[config.mk]
export PLATFORM = ihp-sg13g2
export DESIGN_NAME = ab_input_conditioner
export DESIGN_NICKNAME = d
export VERILOG_FILES = /design/src/rtl/ab_input_conditioner.sv
export SDC_FILE = /design/constraint.sdc
export NUM_CORES = 1
export LEC_CHECK = 0
export BUFFER_PORTS_ARGS = -buffer_cell sg13g2_buf_2
export CAP_MARGIN = 20
export CORE_AREA = 20 20 83 86
export DETAILED_ROUTE_END_ITERATION = 12
export DIE_AREA = 0 0 103 106
export PLACE_DENSITY = 0.53
export REMOVE_ABC_BUFFERS = 1
export SLEW_MARGIN = 15
export SYNTH_ARGS = -nofsm -noshare
export SYNTH_HDL_FRONTEND = slang
export SYNTH_HIERARCHICAL = 1
export SYNTH_SLANG_ARGS = --single-unit
[constraint.sdc]
create_clock -name clk -period 0.9 [get_ports clk]
set_input_delay 0.045 -clock clk [delete_from_list [all_inputs] [get_ports clk]]
set_output_delay 0.045 -clock clk [all_outputs]
set_load 0.01 [all_outputs]
[src/rtl/ab_input_conditioner.sv]
// ab_input_conditioner: two independent raw-level channels, each passed through
// a two-flop synchronizer and a consecutive-edge stability filter, producing a
// clean level plus one-cycle rise/fall strobes and a shared any-change strobe.

module ab_input_conditioner_chan #(
  parameter int unsigned STABLE_CYCLES = 4
) (
  input  logic clk,
  input  logic reset,
  input  logic raw_in,
  output logic lvl_out,
  output logic rise_out,
  output logic fall_out,
  output logic flip_next
);

  localparam int unsigned CNT_W = $clog2(STABLE_CYCLES + 1);
  localparam logic [CNT_W-1:0] CNT_LAST = CNT_W'(STABLE_CYCLES - 1);

  logic             sync1;
  logic             sync2;
  logic [CNT_W-1:0] cnt;
  logic             lvl;
  logic             rise;
  logic             fall;
  logic             mismatch;
  logic             stable;

  // Qualify the synchronized level against the current output level.
  always_comb begin
    mismatch  = (sync2 != lvl);
    stable    = (cnt == CNT_LAST);
    flip_next = !reset && mismatch && stable;
  end

  // Synchronizer, stability counter, level and strobe registers.
  always_ff @(posedge clk) begin
    if (reset) begin
      sync1 <= 1'b0;
      sync2 <= 1'b0;
      cnt   <= '0;
      lvl   <= 1'b0;
      rise  <= 1'b0;
      fall  <= 1'b0;
    end else begin
      sync1 <= raw_in;
      sync2 <= sync1;
      rise  <= 1'b0;
      fall  <= 1'b0;
      if (!mismatch) begin
        cnt <= '0;
      end else if (stable) begin
        lvl  <= sync2;
        cnt  <= '0;
        rise <= sync2;
        fall <= !sync2;
      end else begin
        cnt <= cnt + CNT_W'(1);
      end
    end
  end

  assign lvl_out  = lvl;
  assign rise_out = rise;
  assign fall_out = fall;

endmodule

module ab_input_conditioner #(
  parameter int unsigned STABLE_CYCLES = 4
) (
  input  logic clk,
  input  logic reset,
  input  logic a_raw_in,
  input  logic b_raw_in,
  output logic a_out,
  output logic b_out,
  output logic a_rise_out,
  output logic a_fall_out,
  output logic b_rise_out,
  output logic b_fall_out,
  output logic any_change_out
);

  localparam int unsigned CNT_W = $clog2(STABLE_CYCLES + 1);

  generate
    if (STABLE_CYCLES < 1 || STABLE_CYCLES > 255) begin : g_bad_stable_cycles
      $error("ab_input_conditioner: STABLE_CYCLES must be in 1..255");
    end
  endgenerate

  logic a_flip_next;
  logic b_flip_next;
  logic any_change;

  ab_input_conditioner_chan #(
    .STABLE_CYCLES(STABLE_CYCLES)
  ) u_a (
    .clk       (clk),
    .reset     (reset),
    .raw_in    (a_raw_in),
    .lvl_out   (a_out),
    .rise_out  (a_rise_out),
    .fall_out  (a_fall_out),
    .flip_next (a_flip_next)
  );

  ab_input_conditioner_chan #(
    .STABLE_CYCLES(STABLE_CYCLES)
  ) u_b (
    .clk       (clk),
    .reset     (reset),
    .raw_in    (b_raw_in),
    .lvl_out   (b_out),
    .rise_out  (b_rise_out),
    .fall_out  (b_fall_out),
    .flip_next (b_flip_next)
  );

  // Combined strobe, registered on the same edge the channel strobes are set.
  always_ff @(posedge clk) begin
    if (reset) begin
      any_change <= 1'b0;
    end else begin
      any_change <= a_flip_next | b_flip_next;
    end
  end

  assign any_change_out = any_change;

  // Keeps the documented counter-width parameter visible at the top level.
  logic [CNT_W-1:0] cnt_w_unused;
  assign cnt_w_unused = '0;

endmodule

==> key figures, run 1 <==
Final layout
  – Filler instances: 238
  – Synth-to-Final Area Change: 24.0%
  – Most frequent cells in the layout: dfrbpq_1 (17), tiehi (17), buf_2 (15), inv_1 (9), nor2b_1 (8)
  – Antenna diodes: 0
  – Total Nets Final: 99
  – Multi-input logic area: 352 µm²
  – Share of cells above drive strength 1: 0.177
  – Register Area: 833 µm²

Worst setup path
  – CP most frequent cell: nor2_2
  – Worst EP arrival: 870 ps
  – Critical-path cell list: nand3b_1 > nor3_1 > nor2_2 > nor2_2
  – CP max-delay cell: dfrbpq_1
  – Required time at the worst-slack endpoint: 960 ps
  – Worst path max stage delay: 220 ps
  – CP Launch Type: flip-flop
  – CP Class: reg2reg
  – Worst-path fanout max: 4
  – CP endpoint kind: flip-flop

Floorplanning
  – Die Wd: 103 µm
  – DIE AREA: 10,900 µm²
  – Initial Utilization: 0.332
  – Io pins: 11
  – CORE AREA: 3770 µm²
  – Die height: 106 µm
  – Taps Inserted: 0
  – Row count: 16

Clock network
  – Post CTS Setup Buffer Count: 0
  – Clk sinks: 17
  – Clock slew seen by the registers of the worst setup and hold paths: 50 ps
  – CTS buffer count: 5
  – Clock root cell: buf_2
  – CTS tree: done
  – H-tree depth: 2
  – Clock latency on the worst-skew pair: 180 ps
  – Longest Clk Path Bufs: 2

Power
  – Flop pwr share: 0.764
  – Leakage: 143 nW
  – Power Density: 868 nW/µm²
  – Comb pwr share: 0.029
  – Psw: 185 µW
  – Clock share of power: 0.207
  – Switching share of power: 0.137
  – Peak supply drop: 3980 µV
  – Total internal power: 1.16 mW

Yosys
  – Mux contribution to synthesized area: 0.0289
  – Unique cell type count in the Yosys netlist: 12
  – Avg Inst Size Synth: 20.9 µm²
  – Post-Synthesis Cells: 60
  – Seq cells post-synth: 17
  – Post-synthesis compound-gate area fraction: 0
  – Largest family of logic cells by synthesized area: simple AND/OR/NAND/NOR gates
  – Xor-xnor portion of the synthesized cell area: 0.0463
  – Simple-Gate Fraction of Synth Area: 0.205
  – Mapped Area: 1250 µm²
  – Sequential share of the synthesized area: 0.664
  – YS warnings: 5

Detailed routing
  – Antenna-violating nets left: 0
  – Vias per std cell: 4.39
  – Post-route DRC: 0
  – Routed Wire Length: 1600 µm
  – Metal2 wire length: 897 µm
  – Via count: 421
  – Metal3 WL: 678 µm
  – Drt first-iter violations: 14
  – Top layer in use: Metal4
  – First-pass DRT Iterations: 4
  – Metal4 wire len: 18 µm
  – Routed WL per cell: 16.6 µm

STA
  – Worst Skew: 2.40 ps
  – Final hold slack: 34.9 ps
  – Slew Viols, Final: 0
  – Final setup viols: 0
  – Unrepaired setup endpoints after global routing: false
  – Fin. Hold Viols: 0
  – Worst-Margin Slew: 188 ps
  – Fin crit period: 809 ps
  – Worst Slack Setup Final: 90.7 ps
  – Setup_tns: 0 ps
  – Period utilization: 0.899
  – Fmax: 1.24 GHz
  – Pins over their fanout limit: 0
  – Max-slew headroom: 0.925

Global routing
  – Initial antenna violation count: 0
  – Largest net degree at the start of global routing: 8
  – Number of global-route vias before repair: 451
  – First-pass GRT wire length: 2620 µm
  – Total grt overflow: 0
  – GRT Total Usage: 0.0240

Placement
  – Pre-CTS setup slack: 90.9 ps
  – I/O Buffers: 10
  – Final Wtd Congestion: 0.471

Status
  – Outcome: completed

Min path
  – Hold Crit Class: in2reg

Flow run
  – Max-Cap Viols: 0
## power groups by stage
stage	Combinational (mW)	Sequential (mW)	Clock [mW]
after floorplan	0.0173	1.05	0
after global placement	0.0323	1.05	0
after detailed placement	0.0327	1.05	0
after CTS	0.0353	1.03	0.296
after global routing	0.0448	1.03	0.327
final	0.0386	1.03	0.280
## logic make-up (layout without fill, tap and decap cells)
group,Yosys count,in the layout
multiplexers,2,2
AND/OR/NAND/NOR,26,26
other,3,17
buffers and inverters,8,30
XOR/XNOR,4,4
flip-flops,17,17
## area by class of cell
cell class,count,area share
Inverter,6,0.0210
Tie cell,17,0.0793
Clock inverter,3,0.0105
Multi-Input combinational cell,32,0.226
Timing Repair Buffer,16,0.0980
Sequential cell,17,0.536
Clock buffer,5,0.0292
## through the flow
step	power [mW]	cells	area, µm²	utilization
floorplan	1.06	72	1340	-
global placement	1.08	86	1460	0.387
detailed placement	1.08	86	1460	0.387
CTS	1.36	95	1540	0.408
global route	1.40	96	1550	0.412
finish	1.35	96	1550	0.412
## sequential cells by signal (all words and copies together) (netlist names)
register	flops
any_change_out	1
u_a/cnt	3
u_a/fall_out	1
u_a/lvl_out	1
u_a/rise_out	1
u_a/sync1	1
u_a/sync2	1
u_b/cnt	3
u_b/fall_out	1
u_b/lvl_out	1
u_b/rise_out	1
u_b/sync1	1
u_b/sync2	1
## final timing paths
check        slack (ps)       start             end  cells after the start
min reg2reg         260   u_b/sync1       u_b/sync2                      1
max reg2reg          90  u_a/cnt[0]  any_change_out                      4
max                  90  u_a/cnt[0]  any_change_out                      4
min                  30       reset  any_change_out                      2
## synth_stat cells, drive strengths merged
library cell   n  share of area
dfrbpq        17           0.66
buf            2          0.012
nor3           6          0.043
mux2           2          0.029
nor2           2          0.017
xnor2          4          0.046
inv            6          0.026
tiehi          3          0.017
and2           2          0.014
nand3b         2          0.020
nor2b          8          0.058
nor4           6          0.052
## worst max-delay path: cells and delay by family (launching register included)
kind | cells | cell delay (ps)
AND/OR/NAND/NOR | 4 | 480
flip-flops | 1 | 220
## routing by layer
metal   global-route usage  vias to the layer above
Metal4                   0                        0
Metal3              0.0365                        2
Metal1                   -                      261
Metal5                   0                        -
Metal2              0.0634                      158
## what timing repair did
item                                    4_1_cts  5_1_grt
hold buffers                                  1        1
endpoints found under the setup margin        0        1
endpoints found under the hold margin         1        1
resized for setup                             0        0
Power figures use the tool's default switching activity.
==> run 2, diff against run 1 <==
Settings changed: CELL_PAD_IN_SITES_DETAIL_PLACEMENT from default to 0, CELL_PAD_IN_SITES_GLOBAL_PLACEMENT from default to 1, PLACE_DENSITY 0.53 to 0.61.
==> key figures, run 2 (synthesis results as in run 1) <==
STA
  – Final setup viols: 0 (unchanged)
  – Fin. Hold Viols: 0 (unchanged)
  – Worst-Margin Slew: 183 ps (was 188 ps)
  – Period utilization: 0.879 (was 0.899)
  – Fin crit period: 791 ps (was 809 ps)
  – Unrepaired setup endpoints after global routing: false (unchanged)
  – Fmax: 1.26 GHz (was 1.24 GHz)
  – Setup_tns: 0 ps (unchanged)
  – Pins over their fanout limit: 0 (unchanged)
  – Worst Skew: 1.77 ps (was 2.40 ps)
  – Max-slew headroom: 0.927 (was 0.925)
  – Slew Viols, Final: 0 (unchanged)

Floorplanning
  – CORE AREA: 3770 µm² (unchanged)
  – Row count: 16 (unchanged)
  – Die Wd: 103 µm (unchanged)
  – DIE AREA: 10,900 µm² (unchanged)
  – Taps Inserted: 0 (unchanged)
  – Initial Utilization: 0.332 (unchanged)
  – Io pins: 11 (unchanged)
  – Die height: 106 µm (unchanged)

Final layout
  – Regs by FF count: u_a/cnt (3), u_b/cnt (3) (unchanged)
  – Filler instances: 237 (was 238)
  – Antenna diodes: 0 (unchanged)
  – Synth-to-Final Area Change: 23.7% (was 24.0%)
  – Total Nets Final: 98 (was 99)
  – Multi-input logic area: 352 µm² (unchanged)
  – Finished Core Util: 0.411 (was 0.412)
  – Most frequent cells in the layout: dfrbpq_1 (17), tiehi (17), buf_2 (17), inv_1 (9), nor2b_1 (8) (was dfrbpq_1 (17), tiehi (17), buf_2 (15), inv_1 (9), nor2b_1 (8))
  – Share of cells above drive strength 1: 0.200 (was 0.177)
  – Register Area: 833 µm² (unchanged)

Global routing
  – GRT Total Usage: 0.0239 (was 0.0240)
  – Number of global-route vias before repair: 456 (was 451)
  – Largest net degree at the start of global routing: 9 (was 8)
  – Initial antenna violation count: 0 (unchanged)
  – First-pass GRT wire length: 2610 µm (was 2620 µm)
  – Total grt overflow: 0 (unchanged)

Detailed routing
  – Drt first-iter violations: 8 (was 14)
  – Routed WL per cell: 15.9 µm (was 16.6 µm)
  – First-pass DRT Iterations: 3 (was 4)
  – Post-route DRC: 0 (unchanged)
  – Routed Wire Length: 1510 µm (was 1600 µm)
  – Vias per std cell: 4.44 (was 4.39)
  – Via count: 422 (was 421)
  – Antenna-violating nets left: 0 (unchanged)

Clock network
  – Longest Clk Path Bufs: 2 (unchanged)
  – Clock slew seen by the registers of the worst setup and hold paths: 50 ps (about the same)
  – Clock latency on the worst-skew pair: 180 ps (about the same)
  – Clock root cell: buf_2 (unchanged)
  – Clk sinks: 17 (unchanged)
  – CTS tree: done (unchanged)
  – Post CTS Setup Buffer Count: 0 (unchanged)
  – H-tree depth: 2 (unchanged)
  – CTS buffer count: 5 (unchanged)

Worst setup path
  – CP endpoint kind: flip-flop (unchanged)
  – Worst-path fanout max: 4 (unchanged)
  – Worst EP arrival: 860 ps (was 870 ps)
  – Required time at the worst-slack endpoint: 970 ps (was 960 ps)
  – CP Class: reg2reg (unchanged)
  – CP Launch Type: flip-flop (unchanged)

Placement
  – I/O Buffers: 10 (unchanged)
  – Final Wtd Congestion: 0.470 (was 0.471)

Status
  – Outcome: completed (unchanged)

Min path
  – Hold Crit Class: in2reg (unchanged)

Power
  – Peak supply drop: 4720 µV (was 3980 µV)
  – Leakage: 144 nW (was 143 nW)
  – Power Density: 873 nW/µm² (was 868 nW/µm²)

Flow run
  – Max-Cap Viols: 0 (unchanged)
[run 2: repair_timing]
item                                    in CTS  in global routing
endpoints found under the setup margin       0                  0
endpoints found under the hold margin        2                  0
hold buffers                                 2                  0
resized for setup                            0                  0
[run 2: worst max-delay path, cell delays in order, from the launching register on]
cell and delay (ps):
dfrbpq_1 220, nand3b_1 190, nor3_1 160, nor2_2 70
nor2_2 40
[run 2: metal layers]
metal   vias to the layer above  track usage  routed length (µm)
Metal1                      260            -                   -
Metal2                      162       0.0607                 801
Metal3                        0       0.0382                 712
Metal4                        0            0                   0
Metal5                        -            0                   0
[run 2: cell type report]
type                       count  area share
clock buffer                   5      0.0292
clock inverter                 3      0.0105
inverter                       6      0.0211
multi-input combinational     32       0.227
sequential                    17       0.537
tie                           17      0.0795
timing repair buffer          15      0.0959
[run 2: through the flow]
step,total power [mW],setup slack [ps],instance area [µm²],hold slack (ps),cells
after floorplan,1.06,195,1340,97.8,72
after global placement,1.08,109,1460,199,85
after detailed placement,1.08,129,1460,199,85
after CTS,1.37,109,1550,17.1,95
after global routing,1.40,39.2,1550,5.85,95
final,1.35,109,1550,21.8,95
[run 2: path summary, 6_finish.rpt]
| kind | startpoint | to | slack [ps] | depth (start not counted) |
|---|---|---|---|---|
| min | reset | u_a/sync1 | 20 | 2 |
| max reg2reg | u_a/cnt[0] | any_change_out | 110 | 4 |
| max | u_a/cnt[0] | any_change_out | 110 | 4 |
| min reg2reg | u_a/sync1 | u_a/sync2 | 260 | 1 |
[run 2: report_power, final]
| part | switching, mW | total [mW] | internal, mW |
|---|---|---|---|
| combinational | 0.0206 | 0.0382 | 0.0176 |
| clock | 0.164 | 0.284 | 0.120 |
| sequential | 0.00391 | 1.03 | 1.03 |
==> run 3, diff against run 2 <==
Settings changed: PLACE_DENSITY 0.61 to 0.59, SYNTH_HIERARCHICAL 1 to default.
==> key figures, run 3 <==
Status
  – Outcome: completed (unchanged)

Floorplanning
  – CORE AREA: 3770 µm² (unchanged)
  – Taps Inserted: 0 (unchanged)
  – DIE AREA: 10,900 µm² (unchanged)
  – Row count: 16 (unchanged)
  – Initial Utilization: 0.316 (was 0.332)
  – Die height: 106 µm (unchanged)
  – Die Wd: 103 µm (unchanged)
  – Io pins: 11 (unchanged)

Final layout
  – Final instance area: 1490 µm² (was 1550 µm²)
  – Total Nets Final: 91 (was 98)
  – Synth-to-Final Area Change: 25.1% (was 23.7%)
  – Most frequent cells in the layout: dfrbpq_1 (17), tiehi (17), buf_2 (15), nor2b_1 (8), nor2_1 (6) (was dfrbpq_1 (17), tiehi (17), buf_2 (17), inv_1 (9), nor2b_1 (8))
  – Antenna diodes: 0 (unchanged)
  – Filler instances: 249 (was 237)
  – Share of cells above drive strength 1: 0.193 (was 0.200)
  – Regs by FF count: u_a.cnt (3), u_b.cnt (3) (was u_a/cnt (3), u_b/cnt (3))

Min path
  – Hold Crit Class: in2reg (unchanged)

Yosys
  – YS warnings: 1 (was 5)
  – Most frequent cells after synthesis: dfrbpq_1 (17), nor2b_1 (8), nor2_1 (6) (was dfrbpq_1 (17), nor2b_1 (8), inv_1 (6), nor3_1 (6), nor4_1 (6))
  – Post-Synthesis Cells: 52 (was 60)
  – Area share of the largest cell type after synthesis: 0.699 (was 0.664)
  – Top FF cell, synth: dfrbpq_1 (unchanged)
  – Most instantiated library cell after synthesis: dfrbpq_1 (unchanged)
  – Sequential share of the synthesized area: 0.699 (was 0.664)
  – Yosys top cell by area: dfrbpq_1 (unchanged)
  – Seq cells post-synth: 17 (unchanged)
  – Avg Inst Size Synth: 22.9 µm² (was 20.9 µm²)
  – Synth top area cells: dfrbpq_1 (70%), nor2b_1 (6.1%), xnor2_1 (4.9%) (was dfrbpq_1 (66%), nor2b_1 (5.8%), nor4_1 (5.2%))
  – Unique cell type count in the Yosys netlist: 12 (unchanged)
  – Mapped Area: 1190 µm² (was 1250 µm²)

STA
  – Fmax: 1.34 GHz (was 1.26 GHz)
  – Fin. Hold Viols: 0 (unchanged)
  – Worst Skew: 3.08 ps (was 1.77 ps)
  – Period utilization: 0.827 (was 0.879)
  – Max-slew headroom: 0.949 (was 0.927)
  – Final setup viols: 0 (unchanged)
  – Unrepaired setup endpoints after global routing: false (unchanged)
  – Fin crit period: 744 ps (was 791 ps)
  – Worst Slack Setup Final: 156 ps (was 109 ps)
  – Setup_tns: 0 ps (unchanged)
  – Worst-Margin Slew: 128 ps (was 183 ps)
  – Pins over their fanout limit: 0 (unchanged)
  – Slew Viols, Final: 0 (unchanged)

Clock network
  – Clock root cell: buf_2 (unchanged)
  – Gates resized, CTS repair: 0 (unchanged)
  – Post CTS Setup Buffer Count: 0 (unchanged)
  – Clock slew seen by the registers of the worst setup and hold paths: 50 ps (about the same)
  – Longest Clk Path Bufs: 2 (unchanged)
  – Clk sinks: 17 (unchanged)
  – CTS tree: done (unchanged)
  – Clock latency on the worst-skew pair: 180 ps (about the same)
  – CTS buffer count: 5 (unchanged)
  – H-tree depth: 2 (unchanged)

Placement
  – Pre-CTS setup slack: 182 ps (was 129 ps)
  – Final Wtd Congestion: 0.482 (was 0.470)
  – Post-DP HPWL: 1060 µm
  – I/O Buffers: 10 (unchanged)
  – Placed cell area: 1400 µm² (was 1460 µm²)

Detailed routing
  – Antenna-violating nets left: 0 (unchanged)
  – Via count: 384 (was 422)
  – Post-route DRC: 0 (unchanged)
  – Drt first-iter violations: 14 (was 8)
  – Routed WL per cell: 15.9 µm (about the same)
  – First-pass DRT Iterations: 2 (was 3)
  – Routed Wire Length: 1400 µm (was 1510 µm)
  – Vias per std cell: 4.36 (was 4.44)

Worst setup path
  – CP endpoint kind: flip-flop (unchanged)
  – R2R Setup Slk: 160 ps (was 110 ps)
  – CP max-delay cell: dfrbpq_1 (unchanged)
  – Worst path max stage delay: 220 ps (about the same)
  – Worst EP arrival: 810 ps (was 860 ps)
  – CP Class: reg2reg (unchanged)
  – CP Launch Type: flip-flop (unchanged)
  – Required time at the worst-slack endpoint: 960 ps (was 970 ps)
  – Worst-path fanout max: 4 (unchanged)
  – Critical-path cell list: nand3b_1 > mux2_1 > nor2b_1 (was nand3b_1 > nor3_1 > nor2_2 > nor2_2)

Power
  – Power Density: 905 nW/µm² (was 873 nW/µm²)
  – Peak supply drop: 2670 µV (was 4720 µV)
  – Leakage: 146 nW (was 144 nW)
  – Total chip power: 1.35 mW (about the same)

Global routing
  – Largest net degree at the start of global routing: 8 (was 9)
  – GRT Total Usage: 0.0229 (was 0.0239)
  – Total grt overflow: 0 (unchanged)
  – First-pass GRT wire length: 2470 µm (was 2610 µm)
  – Number of global-route vias before repair: 424 (was 456)
  – Initial antenna violation count: 0 (unchanged)

Flow run
  – Max-Cap Viols: 0 (unchanged)
-- run 3: what timing repair did --
item | CTS | global route
endpoints found under the setup margin | 0 | 0
endpoints found under the hold margin | 1 | 1
hold buffers | 1 | 1
-- run 3: per-stage QoR --
stage,hold slack (ps),util,std cells
3_5_place_dp,201,0.370,78
4_1_cts,1.42,0.391,87
6_report,38.7,0.395,88
2_1_floorplan,97.8,-,67
5_1_grt,34.0,0.395,88
3_3_place_gp,199,0.370,78
-- run 3: worst paths after layout --
| check | to | depth (start not counted) | start |
|---|---|---|---|
| max | u_b.lvl_out | 3 | u_b.cnt[0] |
| min | u_a.lvl_out | 2 | reset |
| max reg2reg | u_b.lvl_out | 3 | u_b.cnt[0] |
| min reg2reg | u_a.sync2 | 1 | u_a.sync1 |
-- run 3: report_power, final --
group	switching, mW	internal [mW]	total, mW
sequential	0.00412	1.03	1.03
combinational	0.0163	0.0150	0.0314
clock	0.167	0.120	0.287
-- run 3: cell families after synthesis --
logic type | after synthesis | share of synthesized area
xor+xnor | 4 | 0.0487
buf+inv | 1 | 0.00761
flops | 17 | 0.699
mux | 2 | 0.0304
other cells | 1 | 0.00609
simple gates | 27 | 0.209
-- run 3: final cells by class --
type	instances	area, µm²	share of cell area
Tie cell	17	123	0.0827
Clock inverter	3	16.3	0.0109
Clock buffer	5	45.4	0.0304
Multi-Input combinational cell	33	343	0.230
Sequential cell	17	833	0.558
Timing Repair Buffer	13	131	0.0876
-- run 3: critical path, delay by kind of cell, from the launching register on --
| family | cells | cell delay [ps] |
|---|---|---|
| DFF | 1 | 220 |
| muxes | 1 | 160 |
| and+or+nand+nor | 2 | 240 |
-- run 3: metal layers --
metal   GRT usage  routed length [µm]
Metal4          0                  14
Metal5          0                   0
Metal3     0.0395                 721
Metal2     0.0543                 660
